$ cat src/rtl/arm_pkg.sv
// Shared definitions for the ARM datapath control slice: condition-code encodings
// (Instr[31:28]), NZCV flag bit positions and FlagW request bit positions.
package arm_pkg;

  localparam logic [3:0] COND_EQ = 4'b0000;
  localparam logic [3:0] COND_NE = 4'b0001;
  localparam logic [3:0] COND_CS = 4'b0010;
  localparam logic [3:0] COND_CC = 4'b0011;
  localparam logic [3:0] COND_MI = 4'b0100;
  localparam logic [3:0] COND_PL = 4'b0101;
  localparam logic [3:0] COND_VS = 4'b0110;
  localparam logic [3:0] COND_VC = 4'b0111;
  localparam logic [3:0] COND_HI = 4'b1000;
  localparam logic [3:0] COND_LS = 4'b1001;
  localparam logic [3:0] COND_GE = 4'b1010;
  localparam logic [3:0] COND_LT = 4'b1011;
  localparam logic [3:0] COND_GT = 4'b1100;
  localparam logic [3:0] COND_LE = 4'b1101;
  localparam logic [3:0] COND_AL = 4'b1110;
  localparam logic [3:0] COND_NV = 4'b1111;

  // Flag register / ALUFlags bit positions, order {N, Z, C, V}.
  localparam int unsigned FLAG_N = 3;
  localparam int unsigned FLAG_Z = 2;
  localparam int unsigned FLAG_C = 1;
  localparam int unsigned FLAG_V = 0;

  // FlagW request bits: [1] writes N,Z; [0] writes C,V.
  localparam int unsigned FLAGW_NZ = 1;
  localparam int unsigned FLAGW_CV = 0;

endpackage

$ cat src/rtl/cond_unit_if.sv
// Control bundle between the main decoder and the conditional-execution unit.
//   master : decoder side, drives the condition field, ALU flags and raw strobes,
//            receives the gated write enables and flag state.
//   slave  : cond_unit side.
interface cond_unit_if;
  logic [3:0] Cond;        // Instr[31:28]
  logic [3:0] ALUFlags;    // {N, Z, C, V} from the ALU
  logic [1:0] FlagW;       // [1] N,Z  [0] C,V
  logic       PCS;
  logic       RegW;
  logic       MemW;
  logic       NoWrite;     // compare-class op, never writes Rd
  logic       InstrValid;
  logic       Stall;
  logic       PCSrc;
  logic       RegWrite;
  logic       MemWrite;
  logic       CondEx;
  logic       CondExReg;
  logic [3:0] Flags;       // stored {N, Z, C, V}

  modport master (
    output Cond, ALUFlags, FlagW, PCS, RegW, MemW, NoWrite, InstrValid, Stall,
    input  PCSrc, RegWrite, MemWrite, CondEx, CondExReg, Flags
  );

  modport slave (
    input  Cond, ALUFlags, FlagW, PCS, RegW, MemW, NoWrite, InstrValid, Stall,
    output PCSrc, RegWrite, MemWrite, CondEx, CondExReg, Flags
  );
endinterface

$ cat src/rtl/cond_check.sv
// Combinational ARM condition-code evaluator.
//   cond_i      : 4-bit condition field
//   flags_i     : stored flags {N, Z, C, V}
//   cond_pass_o : 1 when the condition holds for the given flags
module cond_check
  import arm_pkg::*;
(
  input  logic [3:0] cond_i,
  input  logic [3:0] flags_i,
  output logic       cond_pass_o
);

  logic n, z, c, v;

  assign n = flags_i[FLAG_N];
  assign z = flags_i[FLAG_Z];
  assign c = flags_i[FLAG_C];
  assign v = flags_i[FLAG_V];

  always_comb begin
    cond_pass_o = 1'b0;
    unique case (cond_i)
      COND_EQ: cond_pass_o = z;
      COND_NE: cond_pass_o = ~z;
      COND_CS: cond_pass_o = c;
      COND_CC: cond_pass_o = ~c;
      COND_MI: cond_pass_o = n;
      COND_PL: cond_pass_o = ~n;
      COND_VS: cond_pass_o = v;
      COND_VC: cond_pass_o = ~v;
      COND_HI: cond_pass_o = c & ~z;
      COND_LS: cond_pass_o = ~c | z;
      COND_GE: cond_pass_o = (n == v);
      COND_LT: cond_pass_o = (n != v);
      COND_GT: cond_pass_o = ~z & (n == v);
      COND_LE: cond_pass_o = z | (n != v);
      COND_AL: cond_pass_o = 1'b1;
      COND_NV: cond_pass_o = 1'b0;  // reserved encoding, never executes
      default: cond_pass_o = 1'b0;
    endcase
  end

endmodule

$ cat src/rtl/cond_unit.sv
// Conditional-execution unit. Holds the NZCV flag register, evaluates the
// instruction condition against the stored flags and gates the decoder's
// PCS/RegW/MemW strobes into the datapath write enables.
//   clk   : rising-edge clock
//   reset : synchronous, active-high; clears Flags and CondExReg
//   bus   : cond_unit_if slave (condition, ALU flags, strobes in; gated enables,
//           CondEx, CondExReg and Flags out)
module cond_unit
  import arm_pkg::*;
(
  input  logic           clk,
  input  logic           reset,
  cond_unit_if.slave     bus
);

  logic [3:0] flags_q, flags_d;
  logic       cond_ex_reg_q, cond_ex_reg_d;
  logic       cond_pass;
  logic       cond_ex;
  logic       accept;

  // Evaluated on the stored flags only; the instruction's own ALUFlags land at
  // the end of its cycle, so no forwarding path exists.
  cond_check u_cond_check (
    .cond_i      (bus.Cond),
    .flags_i     (flags_q),
    .cond_pass_o (cond_pass)
  );

  assign cond_ex = bus.InstrValid & cond_pass;
  assign accept  = bus.InstrValid & ~bus.Stall;

  always_comb begin
    flags_d       = flags_q;
    cond_ex_reg_d = cond_ex_reg_q;
    if (accept) begin
      cond_ex_reg_d = cond_ex;
      if (cond_ex) begin
        if (bus.FlagW[FLAGW_NZ]) begin
          flags_d[FLAG_N:FLAG_Z] = bus.ALUFlags[FLAG_N:FLAG_Z];
        end
        if (bus.FlagW[FLAGW_CV]) begin
          flags_d[FLAG_C:FLAG_V] = bus.ALUFlags[FLAG_C:FLAG_V];
        end
      end
    end
  end

  always_ff @(posedge clk) begin
    if (reset) begin
      flags_q       <= 4'b0000;
      cond_ex_reg_q <= 1'b0;
    end else begin
      flags_q       <= flags_d;
      cond_ex_reg_q <= cond_ex_reg_d;
    end
  end

  assign bus.CondEx    = cond_ex;
  assign bus.PCSrc     = bus.PCS & cond_ex;
  assign bus.RegWrite  = bus.RegW & cond_ex & ~bus.NoWrite;
  assign bus.MemWrite  = bus.MemW & cond_ex;
  assign bus.CondExReg = cond_ex_reg_q;
  assign bus.Flags     = flags_q;

endmodule

$ cat src/flat_wrapper.sv
// flat-port wrapper written by rule: the top's interface ports become plain ports
module cond_unit_flat import arm_pkg::*;
  (clk, reset, bus_Cond, bus_ALUFlags, bus_FlagW, bus_PCS, bus_RegW, bus_MemW, bus_NoWrite, bus_InstrValid, bus_Stall, bus_PCSrc, bus_RegWrite, bus_MemWrite, bus_CondEx, bus_CondExReg, bus_Flags);
  cond_unit_if bus_i ();
  input  logic clk;
  input  logic reset;
  input wire logic [$bits(bus_i.Cond)-1:0] bus_Cond;
  input wire logic [$bits(bus_i.ALUFlags)-1:0] bus_ALUFlags;
  input wire logic [$bits(bus_i.FlagW)-1:0] bus_FlagW;
  input wire logic [$bits(bus_i.PCS)-1:0] bus_PCS;
  input wire logic [$bits(bus_i.RegW)-1:0] bus_RegW;
  input wire logic [$bits(bus_i.MemW)-1:0] bus_MemW;
  input wire logic [$bits(bus_i.NoWrite)-1:0] bus_NoWrite;
  input wire logic [$bits(bus_i.InstrValid)-1:0] bus_InstrValid;
  input wire logic [$bits(bus_i.Stall)-1:0] bus_Stall;
  output wire logic [$bits(bus_i.PCSrc)-1:0] bus_PCSrc;
  output wire logic [$bits(bus_i.RegWrite)-1:0] bus_RegWrite;
  output wire logic [$bits(bus_i.MemWrite)-1:0] bus_MemWrite;
  output wire logic [$bits(bus_i.CondEx)-1:0] bus_CondEx;
  output wire logic [$bits(bus_i.CondExReg)-1:0] bus_CondExReg;
  output wire logic [$bits(bus_i.Flags)-1:0] bus_Flags;
  assign bus_i.Cond = bus_Cond;
  assign bus_i.ALUFlags = bus_ALUFlags;
  assign bus_i.FlagW = bus_FlagW;
  assign bus_i.PCS = bus_PCS;
  assign bus_i.RegW = bus_RegW;
  assign bus_i.MemW = bus_MemW;
  assign bus_i.NoWrite = bus_NoWrite;
  assign bus_i.InstrValid = bus_InstrValid;
  assign bus_i.Stall = bus_Stall;
  assign bus_PCSrc = bus_i.PCSrc;
  assign bus_RegWrite = bus_i.RegWrite;
  assign bus_MemWrite = bus_i.MemWrite;
  assign bus_CondEx = bus_i.CondEx;
  assign bus_CondExReg = bus_i.CondExReg;
  assign bus_Flags = bus_i.Flags;
  cond_unit u_core (.clk(clk), .reset(reset), .bus(bus_i));
endmodule
$ cat config.mk
export PLATFORM = ihp-sg13g2
export DESIGN_NAME = cond_unit_flat
export DESIGN_NICKNAME = d
export VERILOG_FILES = /design/src/rtl/arm_pkg.sv /design/src/rtl/cond_unit_if.sv /design/src/rtl/cond_check.sv /design/src/rtl/cond_unit.sv /design/src/flat_wrapper.sv
export SDC_FILE = /design/constraint.sdc
export NUM_CORES = 1
export LEC_CHECK = 0
export BUFFER_PORTS_ARGS = -buffer_cell sg13g2_buf_4
export CAP_MARGIN = 20
export CORE_AREA = 18 18 81 84
export DETAILED_ROUTE_END_ITERATION = 6
export DIE_AREA = 0 0 99 102
export PLACE_DENSITY_LB_ADDON = 0.15
export SYNTH_ARGS = -nofsm -noshare
export SYNTH_HDL_FRONTEND = slang
export SYNTH_HIERARCHICAL = 1
export SYNTH_SLANG_ARGS = --single-unit
$ cat constraint.sdc
create_clock -name clk -period 1.5 [get_ports clk]
set_input_delay 0.3 -clock clk [delete_from_list [all_inputs] [get_ports clk]]
set_output_delay 0.3 -clock clk [all_outputs]
set_load 0.02 [all_outputs]
After elaboration in Yosys (flattened, before gate mapping)

Cells that the tools add are included.

Register bits: 5
Output and inout bits: 9
Word-level logic and storage cells: 40

Equality and inequality tests: 17
Mux-type cells: 1
Bitwise operators: 16
Reductions and logical operators: 3

Operator list:

| cell                                                                   | count |
|---|---|
| 4-bit equality test (second input constant)                            | 8 |
| 4-bit by 3-bit equality test with 1-bit output (second input constant) | 4 |
| 1-bit one-hot mux with 16 select lines                                 | 1 |
| 1-bit AND                                                              | 8 |
| 4-bit by 2-bit equality test with 1-bit output (second input constant) | 2 |
| 1-bit inverter                                                         | 6 |
| 3-bit AND reduction                                                    | 2 |
| 4-bit by 1-bit equality test with 1-bit output (second input constant) | 1 |
| 4-bit logical NOT                                                      | 1 |
| 1-bit OR                                                               | 2 |
| 1-bit equality test                                                    | 1 |
| 1-bit inequality test                                                  | 1 |

Longest topological paths before layout

Gate-level depths: netlist (run 1).

Depth in word-level cells: 6
Mapped depth: 10
Mapped depth without buffers: 9

Hierarchy

The synthesis (run 1) kept the hierarchy.

By module, submodules not included:

| module     | times used | cells each | area an instance (um^2) | sequential area each (um^2) |
|---|---|---|---|---|
| cond_unit  | 1          | 32         | 522.5                   | 244.9 |
| cond_check | 1          | 25         | 301.2                   | 0.0 |

Worst setup path after synthesis (run 1)

OpenSTA, ideal clock, no wires.

Path kind: register -> output
Start point: reg u_core.flags_q[0], in the netlist u_core/bus.Flags[0]
End point: out bus_MemWrite
Data arrival time: 1.185 ns
Path slack: 0.015 ns
Stages on the path, launching flop included: 9
Cell sequence: dfrbpq_1 -> xor2_1 -> mux2_2 -> o21ai_1 -> o21ai_1 -> o21ai_1 -> nand2_2 -> inv_1 -> and2_1

Cells in the longest elaborated chain, start to end: 5

RTL lines:

| what                                                                | RTL line                           | RTL |
|---|---|---|
| from (decl)                                                         | cond_unit.sv:16                    | `logic [3:0] flags_q, flags_d;` |
| from (signal assigned)                                              | cond_unit.sv:54                    | `flags_q <= flags_d;` |
| 1-bit inequality test / 1-bit equality test (equally long branches) | -                                  |  |
| 1-bit OR / 1-bit AND (equally long branches)                        | cond_check.sv:36, cond_check.sv:35 |  |
| 1-bit one-hot mux with 16 select lines *                            | cond_check.sv:22                   | `unique case (cond_i)` |
| via u_core.cond_pass                                                | cond_unit.sv:18                    | `logic cond_pass;` |
| 1-bit AND *                                                         | cond_unit.sv:30                    | `assign cond_ex = bus.InstrValid & cond_pass;` |
| via bus_CondEx                                                      | flat_wrapper.sv:19                 | `output wire logic [$bits(bus_i.CondEx)-1:0] bus_CondEx;` |
| 1-bit AND *                                                         | cond_unit.sv:62                    | `assign bus.MemWrite = bus.MemW & cond_ex;` |
| to (decl)                                                           | flat_wrapper.sv:18                 | `output wire logic [$bits(bus_i.MemWrite)-1:0] bus_MemWrite;` |

Mark *: on every way through the listed nets, which the timed path passes. The rest lies on a longest branch.

Final worst setup path (run 1)

Start point: reg u_core.flags_q[3], in the netlist u_core/bus.Flags[3]
End point: out bus_PCSrc

Cells in the longest elaborated chain, start to end: 5

RTL lines:

| what                                                                | RTL line                           | RTL |
|---|---|---|
| 1-bit inequality test / 1-bit equality test (equally long branches) | -                                  |  |
| 1-bit OR / 1-bit AND (equally long branches)                        | cond_check.sv:36, cond_check.sv:35 |  |
| 1-bit one-hot mux with 16 select lines *                            | cond_check.sv:22                   |  |
| via u_core.cond_pass                                                | cond_unit.sv:18                    |  |
| 1-bit AND *                                                         | cond_unit.sv:30                    |  |
| 1-bit AND *                                                         | cond_unit.sv:60                    | `assign bus.PCSrc = bus.PCS & cond_ex;` |
| to (decl)                                                           | flat_wrapper.sv:16                 | `output wire logic [$bits(bus_i.PCSrc)-1:0] bus_PCSrc;` |

Marks and branches as above.

==> run_results.csv, run 1 <==
group,metric,value,unit
route,viasPerCell,4.45,
route,ant_nets,0,
worst_hold_path,hold_path.class,"in2reg",
clocking,numCtsBuffers,3,
timing,fin_worst_skew,0.000376,ns
logic_synthesis,avgSynthCellArea,14.5,sq um
clocking,cts.clk_slew.worst_paths,0.04,ns
route,metal4_length,6,microns
timing,drv_fanout,0,
final_layout,nFillCells,285,
logic_synthesis,synth_seq_cells,5,
floorplan,fp.coreArea,4010,sq um
timing,fmax,639,MHz
route,wl_metal3,1020,microns
global_routing,grt_pass1_wl,3290,microns
final_layout,syn2layout_area_growth,62.8,%
setup_path,cp-end-kind,"output port",
power_and_ir_drop,clkPwrFrac,0.210,
logic_synthesis,ys_warn_count,5,
final_layout,diodes,0,
logic_synthesis,synthSimpleGateAreaFrac,0.262,
power_and_ir_drop,internal_power,0.000284,W
placement,port_buffers,26,
logic_synthesis,yosysSeqAreaShare,0.297,
placement,finalWeightedCongestion,0.549,
logic_synthesis,syn_area,824,sq um
timing,layout_setup_ws,-0.0660,ns
timing,timing.final.crit_share,1.04,
global_routing,grt_max_degree,9,
timing,finalSetupViolCount,4,
logic_synthesis,synth_comb_area_leader,"simple AND/OR/NAND/NOR gates",
setup_path,crit_chain,"xor2_1 > mux2_2 > o21ai_1 > o21ai_1 > o21ai_1 > nand2_2 > inv_2 > and2_1 > buf_4",
power_and_ir_drop,seq_power_share,0.521,
setup_path,worst-path-buf-inv,2,
power_and_ir_drop,power_density,268,nW/um^2
logic_synthesis,synth_compound_area_frac,0.101,
route,drcViolationCount,0,
timing,tightest_slew,0.167,ns
route,wl_per_cell,20.6,microns
setup_path,cp.depth,9,
outcome,status,"complete, but fails checks",
power_and_ir_drop,p_comb_frac,0.270,
clocking,cts_tree,"done",
setup_path,worst-r2r-cell-count,9,
route,num_vias,454,
logic_synthesis,synth_xor_area_frac,0.0881,
floorplan,tapCellCount,0,
timing,finalHoldViolations,0,
power_and_ir_drop,swShare,0.209,
route,drt-metal2-wl,1070,microns
setup_path,critPathKind,"reg2out",
global_routing,first_global_vias,489,
clocking,cts_buffer_depth,2,
global_routing,antenna_found_initial,0,
floorplan,rows,17,
worst_hold_path,min_delay_path_depth,2,
placement,dp_hpwl,1800,microns
job,cap_violations,0,
clocking,clkLatencyLatePin,0.14,ns
global_routing,grtUsageTotal,0.0313,
setup_path,cp_data_arrival_time,1.27,ns
setup_path,critPathTopFamily,"compound AO/OA/AOI/OAI gates",
route,drtIter0Drc,28,
timing,fin_crit,1.57,ns
floorplan,io_pins,27,
power_and_ir_drop,p_sw,0.0000749,W
floorplan,fp.dieArea,10100,sq um
logic_synthesis,synthMuxAreaShare,0.134,
setup_path,max_stage_delay,0.20,ns
outcome,violations,"setup timing",
floorplan,chipHeight,102,microns
final_layout,drive_above_1_share,0.392,
final_layout,finalNetCount,121,
setup_path,crit_required,1.20,ns
logic_synthesis,ys_types,19,
placement,preCtsSetupSlack,-0.0469,ns
setup_path,crit_fanout,4,
route,wl,2100,microns
power_and_ir_drop,p_leak,173,nW
setup_path,critPathLaunchType,"flop",
setup_path,cpMostUsedCell,"o21ai_1",
final_layout,final_util,0.334,
clocking,ctsHoldBuffers,0,
floorplan,die_w,99,microns
floorplan,start_util,0.205,
clocking,htree_num_levels,1,
timing,relSlewSlack,0.934,
logic_synthesis,synthesis.instances,57,
power_and_ir_drop,vdd_drop_max,1490,uV
setup_path,crit_slowest_cell,"mux2_2",
clocking,clock_sinks,5,
timing,drv_slew,0,
route,first_pass_iters,3,
global_routing,grt.overflow.total,0,
clocking,cts_root_buf,"buf_2",
timing,rsz0062_at_grt,"true",
[final timing paths]
check                                     from                           endpoint  slack (ns)
max           u_core/bus.Flags[3]$_SDFFE_PP0P_                          bus_PCSrc       -0.07
min                                      reset  u_core/bus.CondExReg$_SDFFE_PP0P_        0.28
max reg2reg   u_core/bus.Flags[3]$_SDFFE_PP0P_   u_core/bus.Flags[0]$_SDFFE_PP0P_        0.10
min reg2reg  u_core/bus.CondExReg$_SDFFE_PP0P_  u_core/bus.CondExReg$_SDFFE_PP0P_        0.31
[stage by stage]
step	power, W	setup TNS (ns)	hold WS (ns)	instances	instance area [sq um]
after floorplan	0.000233	0	0.341	61	853
after global placement	0.000279	-0.133	0.297	97	1270
after detailed placement	0.000280	-0.166	0.304	97	1270
after CTS	0.000363	-0.228	0.275	103	1340
after global routing	0.000378	-0.875	0.269	102	1340
final	0.000359	-0.230	0.281	102	1340
[cells in the final DEF, fill, tap and decap left out]
master    synthesis  final
buf_4             0     24
xor2_1            1      1
buf_2             0      7
and2_1            4      4
dfrbpq_1          5      4
a21oi_1           1      1
mux2_1            5      5
nand2_1           2      2
tiehi             1      5
o21ai_1           5      5
nor3_2            2      3
mux2_2            1      1
inv_1             8      8
nor2_1            3      3
inv_2             0      1
a221oi_1          2      2
nand2b_1          1      1
nor3_1            2      1
xnor2_1           4      4
buf_8             0      2
buf_1             0      8
dfrbpq_2          0      1
nor2b_1           8      8
nand2_2           1      1
[synth_stat cells]
library cell	instances	share of area
a21oi_1	1	0.011
a221oi_1	2	0.035
and2_1	4	0.044
buf_16	1	0.055
dfrbpq_1	5	0.30
inv_1	8	0.053
mux2_1	5	0.11
mux2_2	1	0.024
nand2_1	2	0.018
nand2_2	1	0.013
nand2b_1	1	0.011
nor2_1	3	0.026
nor2b_1	8	0.088
nor3_1	2	0.022
nor3_2	2	0.040
o21ai_1	5	0.055
tiehi	1	0.0088
xnor2_1	4	0.070
xor2_1	1	0.018
[cells by family after synthesis]
group,Yosys count
other,1
multiplexers,6
AO/OA/AOI/OAI,8
AND/OR/NAND/NOR,23
buffers and inverters,9
flip-flops,5
XOR/XNOR,5
[sequential cells by signal, summed over array words and instances, names as in the netlist]
| register | count |
|---|---|
| u_core/bus.CondExReg | 1 |
| u_core/bus.Flags | 4 |
[power by group through the flow]
stage                     combinational (W)   clock, W  sequential (W)
after floorplan                   0.0000419          0        0.000191
after global placement            0.0000897          0        0.000189
after detailed placement          0.0000907          0        0.000189
after CTS                         0.0000974  0.0000790        0.000187
after global routing               0.000106  0.0000852        0.000187
final                             0.0000969  0.0000754        0.000187
[cell type report]
cell class                      count  area, sq um  area share
Multi-Input combinational cell     42          490       0.365
Timing Repair Buffer               38          490       0.365
Sequential cell                     5          247       0.184
Inverter                            8         45.4      0.0338
Tie cell                            5         36.3      0.0271
Clock buffer                        3         27.2      0.0203
Clock inverter                      1         5.44     0.00406
[metal layers]
layer / global-route usage / part of all wire
Metal5: 0 / 0
Metal4: 0 / 0.0029
Metal3: 0.0528 / 0.49
Metal2: 0.0743 / 0.51
[timing repair]
item / 4_1_cts / 5_1_grt
pin swaps: 2 / 4
setup buffers: 2 / 0
gates resized for setup: 5 / 2
endpoints found under the setup margin: 4 / 8
gates cloned: 0 / 0
Power figures use the tool's default switching activity.
==> run 2: changes to the inputs <==
- ABC_AREA: default -> 1
- clock period: 1.5 -> 1.4 ns (I/O delays scaled with it)
==> run 2 against run 1 <==
  * The run now ends clean
  * Total power up 22%
  * Design area up 16%
  * Global-route usage down 0.13 points
  * Sequential share of layout area down 2.5 points
  * Core utilization up 5.4 points
  * Die area unchanged
  * Critical path type is now in2out
  * Largest power group unchanged
==> run_results.csv, run 2 <==
group,metric,value,unit
outcome,status,"complete, no violations",
setup_path,crit_required,1.12,ns
logic_synthesis,yosysTopAreaCell,"dfrbpq_1",
clocking,numCtsBuffers,3,
setup_path,critPathKind,"in2out",
global_routing,grt_pass1_wl,3230,microns
final_layout,diodes,0,
logic_synthesis,ys_warn_count,5,
logic_synthesis,syn_area,978,sq um
clocking,cts_root_buf,"buf_2",
timing,relSlewSlack,0.953,
setup_path,r2r_slack,0.08,ns
placement,finalWeightedCongestion,0.498,
final_layout,nFillCells,281,
final_layout,largest_reg_flops,4,
clocking,clock_sinks,5,
floorplan,tapCellCount,0,
power_and_ir_drop,p_leak,161,nW
floorplan,rows,17,
logic_synthesis,synth.most_common_cell,"nand2_1",
clocking,clkLatencyLatePin,0.14,ns
timing,tightest_slew,0.118,ns
setup_path,cp_data_arrival_time,1.09,ns
route,first_pass_iters,2,
logic_synthesis,synth_ff_type,"dfrbpq_1",
worst_hold_path,min_delay_path_depth,2,
global_routing,grtUsageTotal,0.0300,
logic_synthesis,avgSynthCellArea,11.2,sq um
power_and_ir_drop,power_density,281,nW/um^2
final_layout,syn2layout_area_growth,59.4,%
global_routing,grt.overflow.total,0,
floorplan,chipHeight,102,microns
floorplan,start_util,0.244,
final_layout,multiInputGateArea,639,sq um
timing,hold_ws,0.259,ns
logic_synthesis,synth_seq_cells,5,
timing,finalSetupViolCount,0,
clocking,cts_tree,"done",
setup_path,critPathLaunchType,"input port",
logic_synthesis,synthesis.instances,87,
route,viasPerCell,4.40,
worst_hold_path,hold_path.class,"in2reg",
floorplan,io_pins,27,
clocking,htree_num_levels,1,
route,drtIter0Drc,15,
global_routing,grt_max_degree,9,
final_layout,final-seq-area,249,sq um
logic_synthesis,synth_common_cells,"nand2_1 (23), inv_1 (12), nand2_2 (11)",
final_layout,final_cell_mix,"buf_4 (25), nand2_1 (23), inv_1 (13)",
route,ant_nets,0,
floorplan,fp.coreArea,4010,sq um
logic_synthesis,ys_types,20,
floorplan,fp.dieArea,10100,sq um
route,wl,2210,microns
timing,fin_crit,1.37,ns
setup_path,cp-startpoint,"bus_Cond[0]",
setup_path,r2r-start,"u_core/bus.Flags[3]$_SDFFE_PP0P_",
setup_path,worst-r2r-cell-count,14,
logic_synthesis,yosysTopAreaCellShare,0.250,
timing,finalHoldViolations,0,
final_layout,final_common_cell,"buf_4",
setup_path,cp-end-kind,"output port",
logic_synthesis,yosys-top-cells-area,"dfrbpq_1 (25%), nand2_1 (17%), nand2_2 (12%), nand2b_2 (7.4%), inv_1 (6.7%)",
timing,fin_worst_skew,0.00464,ns
final_layout,drive_above_1_share,0.457,
global_routing,first_global_vias,551,
logic_synthesis,yosysSeqAreaShare,0.250,
timing,timing.final.crit_share,0.978,
route,wl_per_cell,17.1,microns
clocking,cts.clk_slew.worst_paths,0.04,ns
final_layout,finalNetCount,148,
route,drcViolationCount,0,
global_routing,antenna_found_initial,0,
placement,port_buffers,26,
setup_path,reg2reg_to,"u_core/bus.Flags[1]$_SDFFE_PP0P_",
clocking,cts_buffer_depth,2,
route,num_vias,567,
setup_path,crit_fanout,8,
timing,drv_fanout,0,
power_and_ir_drop,vdd_drop_max,2820,uV
timing,fmax,730,MHz
timing,final.setup.tns,0,ns
timing,rsz0062_at_grt,"true",
timing,drv_slew,0,
placement,dp_hpwl,1830,microns
floorplan,die_w,99,microns
job,cap_violations,0,
setup_path,crit_path_end,"bus_RegWrite",
[run 2: cell count changes after synthesis, sizes merged, moves of 4 or more]
cell and change:
inv +7, nand2 +31, and2 -4, nand2b +5
mux2 -6, nand3 +4
[run 2: repair_timing]
| action | 4_1_cts | 5_1_grt |
|---|---|---|
| cloned | 0 | 0 |
| hold buffers | 0 | 0 |
| pin swaps | 1 | 3 |
| gates resized for setup | 2 | 8 |
| endpoints found under the setup margin | 4 | 4 |
| setup buffers | 0 | 7 |
[run 2: worst min-delay path by stage]
stage,start,to
final,reset,u_core/bus.CondExReg$_SDFFE_PP0P_
after CTS,reset,u_core/bus.CondExReg$_SDFFE_PP0P_
after global placement,u_core/bus.CondExReg$_SDFFE_PP0P_,u_core/bus.CondExReg$_SDFFE_PP0P_
after detailed placement,u_core/bus.CondExReg$_SDFFE_PP0P_,u_core/bus.CondExReg$_SDFFE_PP0P_
after floorplan,reset,u_core/bus.CondExReg$_SDFFE_PP0P_
after global routing,reset,u_core/bus.CondExReg$_SDFFE_PP0P_
[run 2: where the power goes]
group	switching (W)	internal (W)
logic	0.0000632	0.0000873
registers	0.00000462	0.000202
clock network	0.0000362	0.0000441
total	0.000104	0.000333
[run 2: routing by layer]
metal,track usage,wire length [microns],vias to the layer above
Metal2,0.0790,1440,226
Metal1,-,-,341
Metal5,0,0,-
Metal4,0,0,0
Metal3,0.0446,774,0
[run 2: metrics by stage]
stage	std cells	cell area, sq um	total power (W)	utilization	worst slack (ns)
floorplan	91	1010	0.000274	-	0.0946
global placement	118	1400	0.000334	0.349	0.0209
detailed placement	118	1400	0.000334	0.349	0.0174
CTS	122	1440	0.000416	0.358	0.00215
global route	129	1560	0.000462	0.389	-0.0560
finish	129	1560	0.000438	0.389	0.0309
[run 2: final cells by class]
type,count,area share
inverters,15,0.0652
multi-input cells,66,0.410
repair buffers,34,0.321
clock buffers,3,0.0175
clock inverters,1,0.00349
flip-flops and latches,5,0.159
tie cells,5,0.0233
[run 2: worst max-delay path, stage by stage]
cell     delay, ns
buf_4         0.08
inv_2         0.03
nand2_2       0.07
nand2_2       0.04
nand2_2       0.05
nand2_2       0.03
nand2_2       0.04
nand2_1       0.04
nand3_1       0.07
nand2_1       0.05
nand2_2       0.09
nor3_2        0.09
buf_4         0.12
[run 2: cells by family (layout without fill, tap and decap cells)]
kind of cell              Yosys count  after routing  synth area share
buffers and inverters              15             53            0.0965
and+or+nand+nor                    57             57             0.545
DFF                                 5              5             0.250
AOI/OAI and AO/OA                   6              6            0.0557
xor gates and xnor gates            3              3            0.0445
other                               1              5           0.00742
==> run 3: changes to the inputs <==
- CORE_AREA: 18 18 81 84 -> 24 24 87 90
- DIE_AREA: 0 0 99 102 -> 0 0 111 114
- SETUP_SLACK_MARGIN: default -> 0.2
==> run 3 against run 2 <==
  * Clock-buffer cell count unchanged
  * Final cell count increased by 0.78%
  * Highest routed layer is now Metal4
  * Sequential cell count unchanged
  * Largest power group unchanged
==> run_results.csv, run 3 (synthesized netlist as in run 2, its figures left out) <==
group,metric,value,unit
clocking,clock_sinks,5,
floorplan,fp.coreArea,3800,sq um
clocking,clkLatencyLatePin,0.14,ns
timing,tightest_slew,0.117,ns
route,ant_nets,0,
route,drtIter0Drc,14,
global_routing,grt_pass1_wl,3700,microns
timing,timing.final.crit_share,0.974,
clocking,htree_num_levels,1,
global_routing,use_metal2,0.0706,
setup_path,critPathLaunchType,"flop",
setup_path,cp-end-kind,"output port",
clocking,cts.clk_slew.worst_paths,0.04,ns
route,wl,2340,microns
setup_path,max_stage_delay,0.21,ns
timing,fmax,734,MHz
placement,dp_cells,119,
clocking,cts_root_buf,"buf_2",
setup_path,cp_data_arrival_time,1.08,ns
route,first_pass_iters,4,
final_layout,drive_above_1_share,0.538,
timing,drv_fanout,0,
timing,rsz0062_at_grt,"true",
route,drcViolationCount,0,
setup_path,critPathKind,"reg2out",
timing,drv_slew,0,
final_layout,diodes,0,
route,viasPerCell,4.40,
global_routing,use_metal3,0.0426,
setup_path,worst-r2r-cell-count,14,
timing,finalSetupViolCount,0,
setup_path,cp-startpoint,"u_core/bus.Flags[3]$_SDFFE_PP0P_",
global_routing,antenna_found_initial,0,
final_layout,final_util,0.414,
clocking,cts_buffer_depth,2,
final_layout,finalNetCount,149,
setup_path,reg2reg_to,"u_core/bus.Flags[1]$_SDFFE_PP0P_",
job,cap_violations,0,
clocking,numCtsBuffers,3,
final_layout,final_common_cell,"buf_4",
global_routing,grt.busiest_layer,"Metal2",
final_layout,syn2layout_area_growth,60.9,%
power_and_ir_drop,vdd_drop_max,2970,uV
setup_path,cpMostUsedCell,"nand2_1",
global_routing,grt_max_degree,9,
setup_path,crit_path_end,"bus_RegWrite",
worst_hold_path,min_delay_path_depth,2,
global_routing,first_global_vias,620,
final_layout,final_cell_mix,"buf_4 (25), nand2_2 (20), nand2_1 (14)",
placement,dp_hpwl,2070,microns
placement,preCtsSetupSlack,0.0176,ns
final_layout,largest_reg_flops,4,
setup_path,worst-path-buf-inv,1,
setup_path,r2r_slack,0.11,ns
power_and_ir_drop,p_leak,148,nW
global_routing,grt.overflow.total,0,
timing,relSlewSlack,0.953,
floorplan,io_pins,27,
placement,finalWeightedCongestion,0.491,
route,num_vias,572,
global_routing,grtUsageTotal,0.0274,
setup_path,crit_chain,"xor2_1 > nand2_1 > nand3_1 > nand2_1 > nand3_1 > nand2_1 > nand2_2 > nor3_2 > buf_4",
global_routing,metal4_usage,0,
floorplan,chipHeight,114,microns
setup_path,crit_required,1.12,ns
outcome,status,"complete, no violations",
timing,finalHoldViolations,0,
setup_path,cp.depth,9,
placement,port_buffers,26,
floorplan,die_w,111,microns
worst_hold_path,hold_path.class,"in2reg",
timing,fin_worst_skew,0.000208,ns
floorplan,start_util,0.257,
setup_path,r2r-start,"u_core/bus.Flags[3]$_SDFFE_PP0P_",
timing,layout_setup_ws,0.0367,ns
floorplan,rows,16,
power_and_ir_drop,power_density,274,nW/um^2
setup_path,critPathTopFamily,"simple AND/OR/NAND/NOR gates",
floorplan,tapCellCount,0,
setup_path,crit_slowest_cell,"dfrbpq_2",
timing,fin_crit,1.36,ns
route,wl_per_cell,18.0,microns
setup_path,crit_fanout,6,
final_layout,fin_cells,130,
clocking,cts_tree,"done",
floorplan,fp.dieArea,12700,sq um
## run 3: changes by cell type in the layout (fill, tap and decap cells not counted), sizes merged
| cell | before | now |
|---|---|---|
| buf | 37 | 38 |
## run 3: per-stage QoR
stage	hold slack (ns)	total power [W]	setup TNS, ns	instance area [sq um]
finish	0.263	0.000431	0	1570
floorplan	0.333	0.000274	0	1010
CTS	0.260	0.000424	-0.00129	1500
global placement	0.298	0.000334	0	1410
global route	0.254	0.000458	-0.383	1570
detailed placement	0.299	0.000334	0	1410
## run 3: final cells by class
| class | count | area (sq um) |
|---|---|---|
| inverters | 15 | 102 |
| clock buffers | 3 | 27.2 |
| multi-input cells | 66 | 684 |
| flip-flops and latches | 5 | 249 |
| tie cells | 5 | 36.3 |
| fillers | 260 | 2230 |
| clock inverters | 1 | 5.44 |
| repair buffers | 35 | 470 |
## run 3: timing repair
item,CTS,global route
gates resized for setup,5,13
setup buffers,6,1
setup endpoints to repair,8,9
pin swaps,3,8
cloned,0,0
hold buffers,0,0
## run 3: worst register-to-register path: stages (launching register included)
cell	delay [ns]
dfrbpq_2	0.21
xor2_1	0.13
nand2_1	0.06
nand3_1	0.08
nand2_1	0.05
nand3_1	0.07
nand2_1	0.06
nand2_2	0.09
buf_8	0.10
buf_1	0.06
buf_2	0.08
nor2_2	0.08
nand2_2	0.06
nand2_2	0.03
nor2b_2	0.03
## run 3: how the worst min path moves through the flow
stage,start,endpoint,slack [ns]
6_report,reset,u_core/bus.CondExReg$_SDFFE_PP0P_,0.26
5_1_grt,reset,u_core/bus.CondExReg$_SDFFE_PP0P_,0.25
3_3_place_gp,u_core/bus.CondExReg$_SDFFE_PP0P_,u_core/bus.CondExReg$_SDFFE_PP0P_,0.30
2_1_floorplan,reset,u_core/bus.CondExReg$_SDFFE_PP0P_,0.33
4_1_cts,reset,u_core/bus.CondExReg$_SDFFE_PP0P_,0.26
3_5_place_dp,u_core/bus.CondExReg$_SDFFE_PP0P_,u_core/bus.CondExReg$_SDFFE_PP0P_,0.30
## run 3: per-layer routing
metal	routed length, microns	part of all wire
Metal5	0	0
Metal4	24	0.010
Metal2	1390	0.59
Metal3	931	0.40
## run 3: power by group
part            total, W  switching [W]  internal, W
combinational   0.000145      0.0000653    0.0000798
sequential      0.000207     0.00000456     0.000202
clock          0.0000794      0.0000351    0.0000441
total           0.000431       0.000105     0.000326
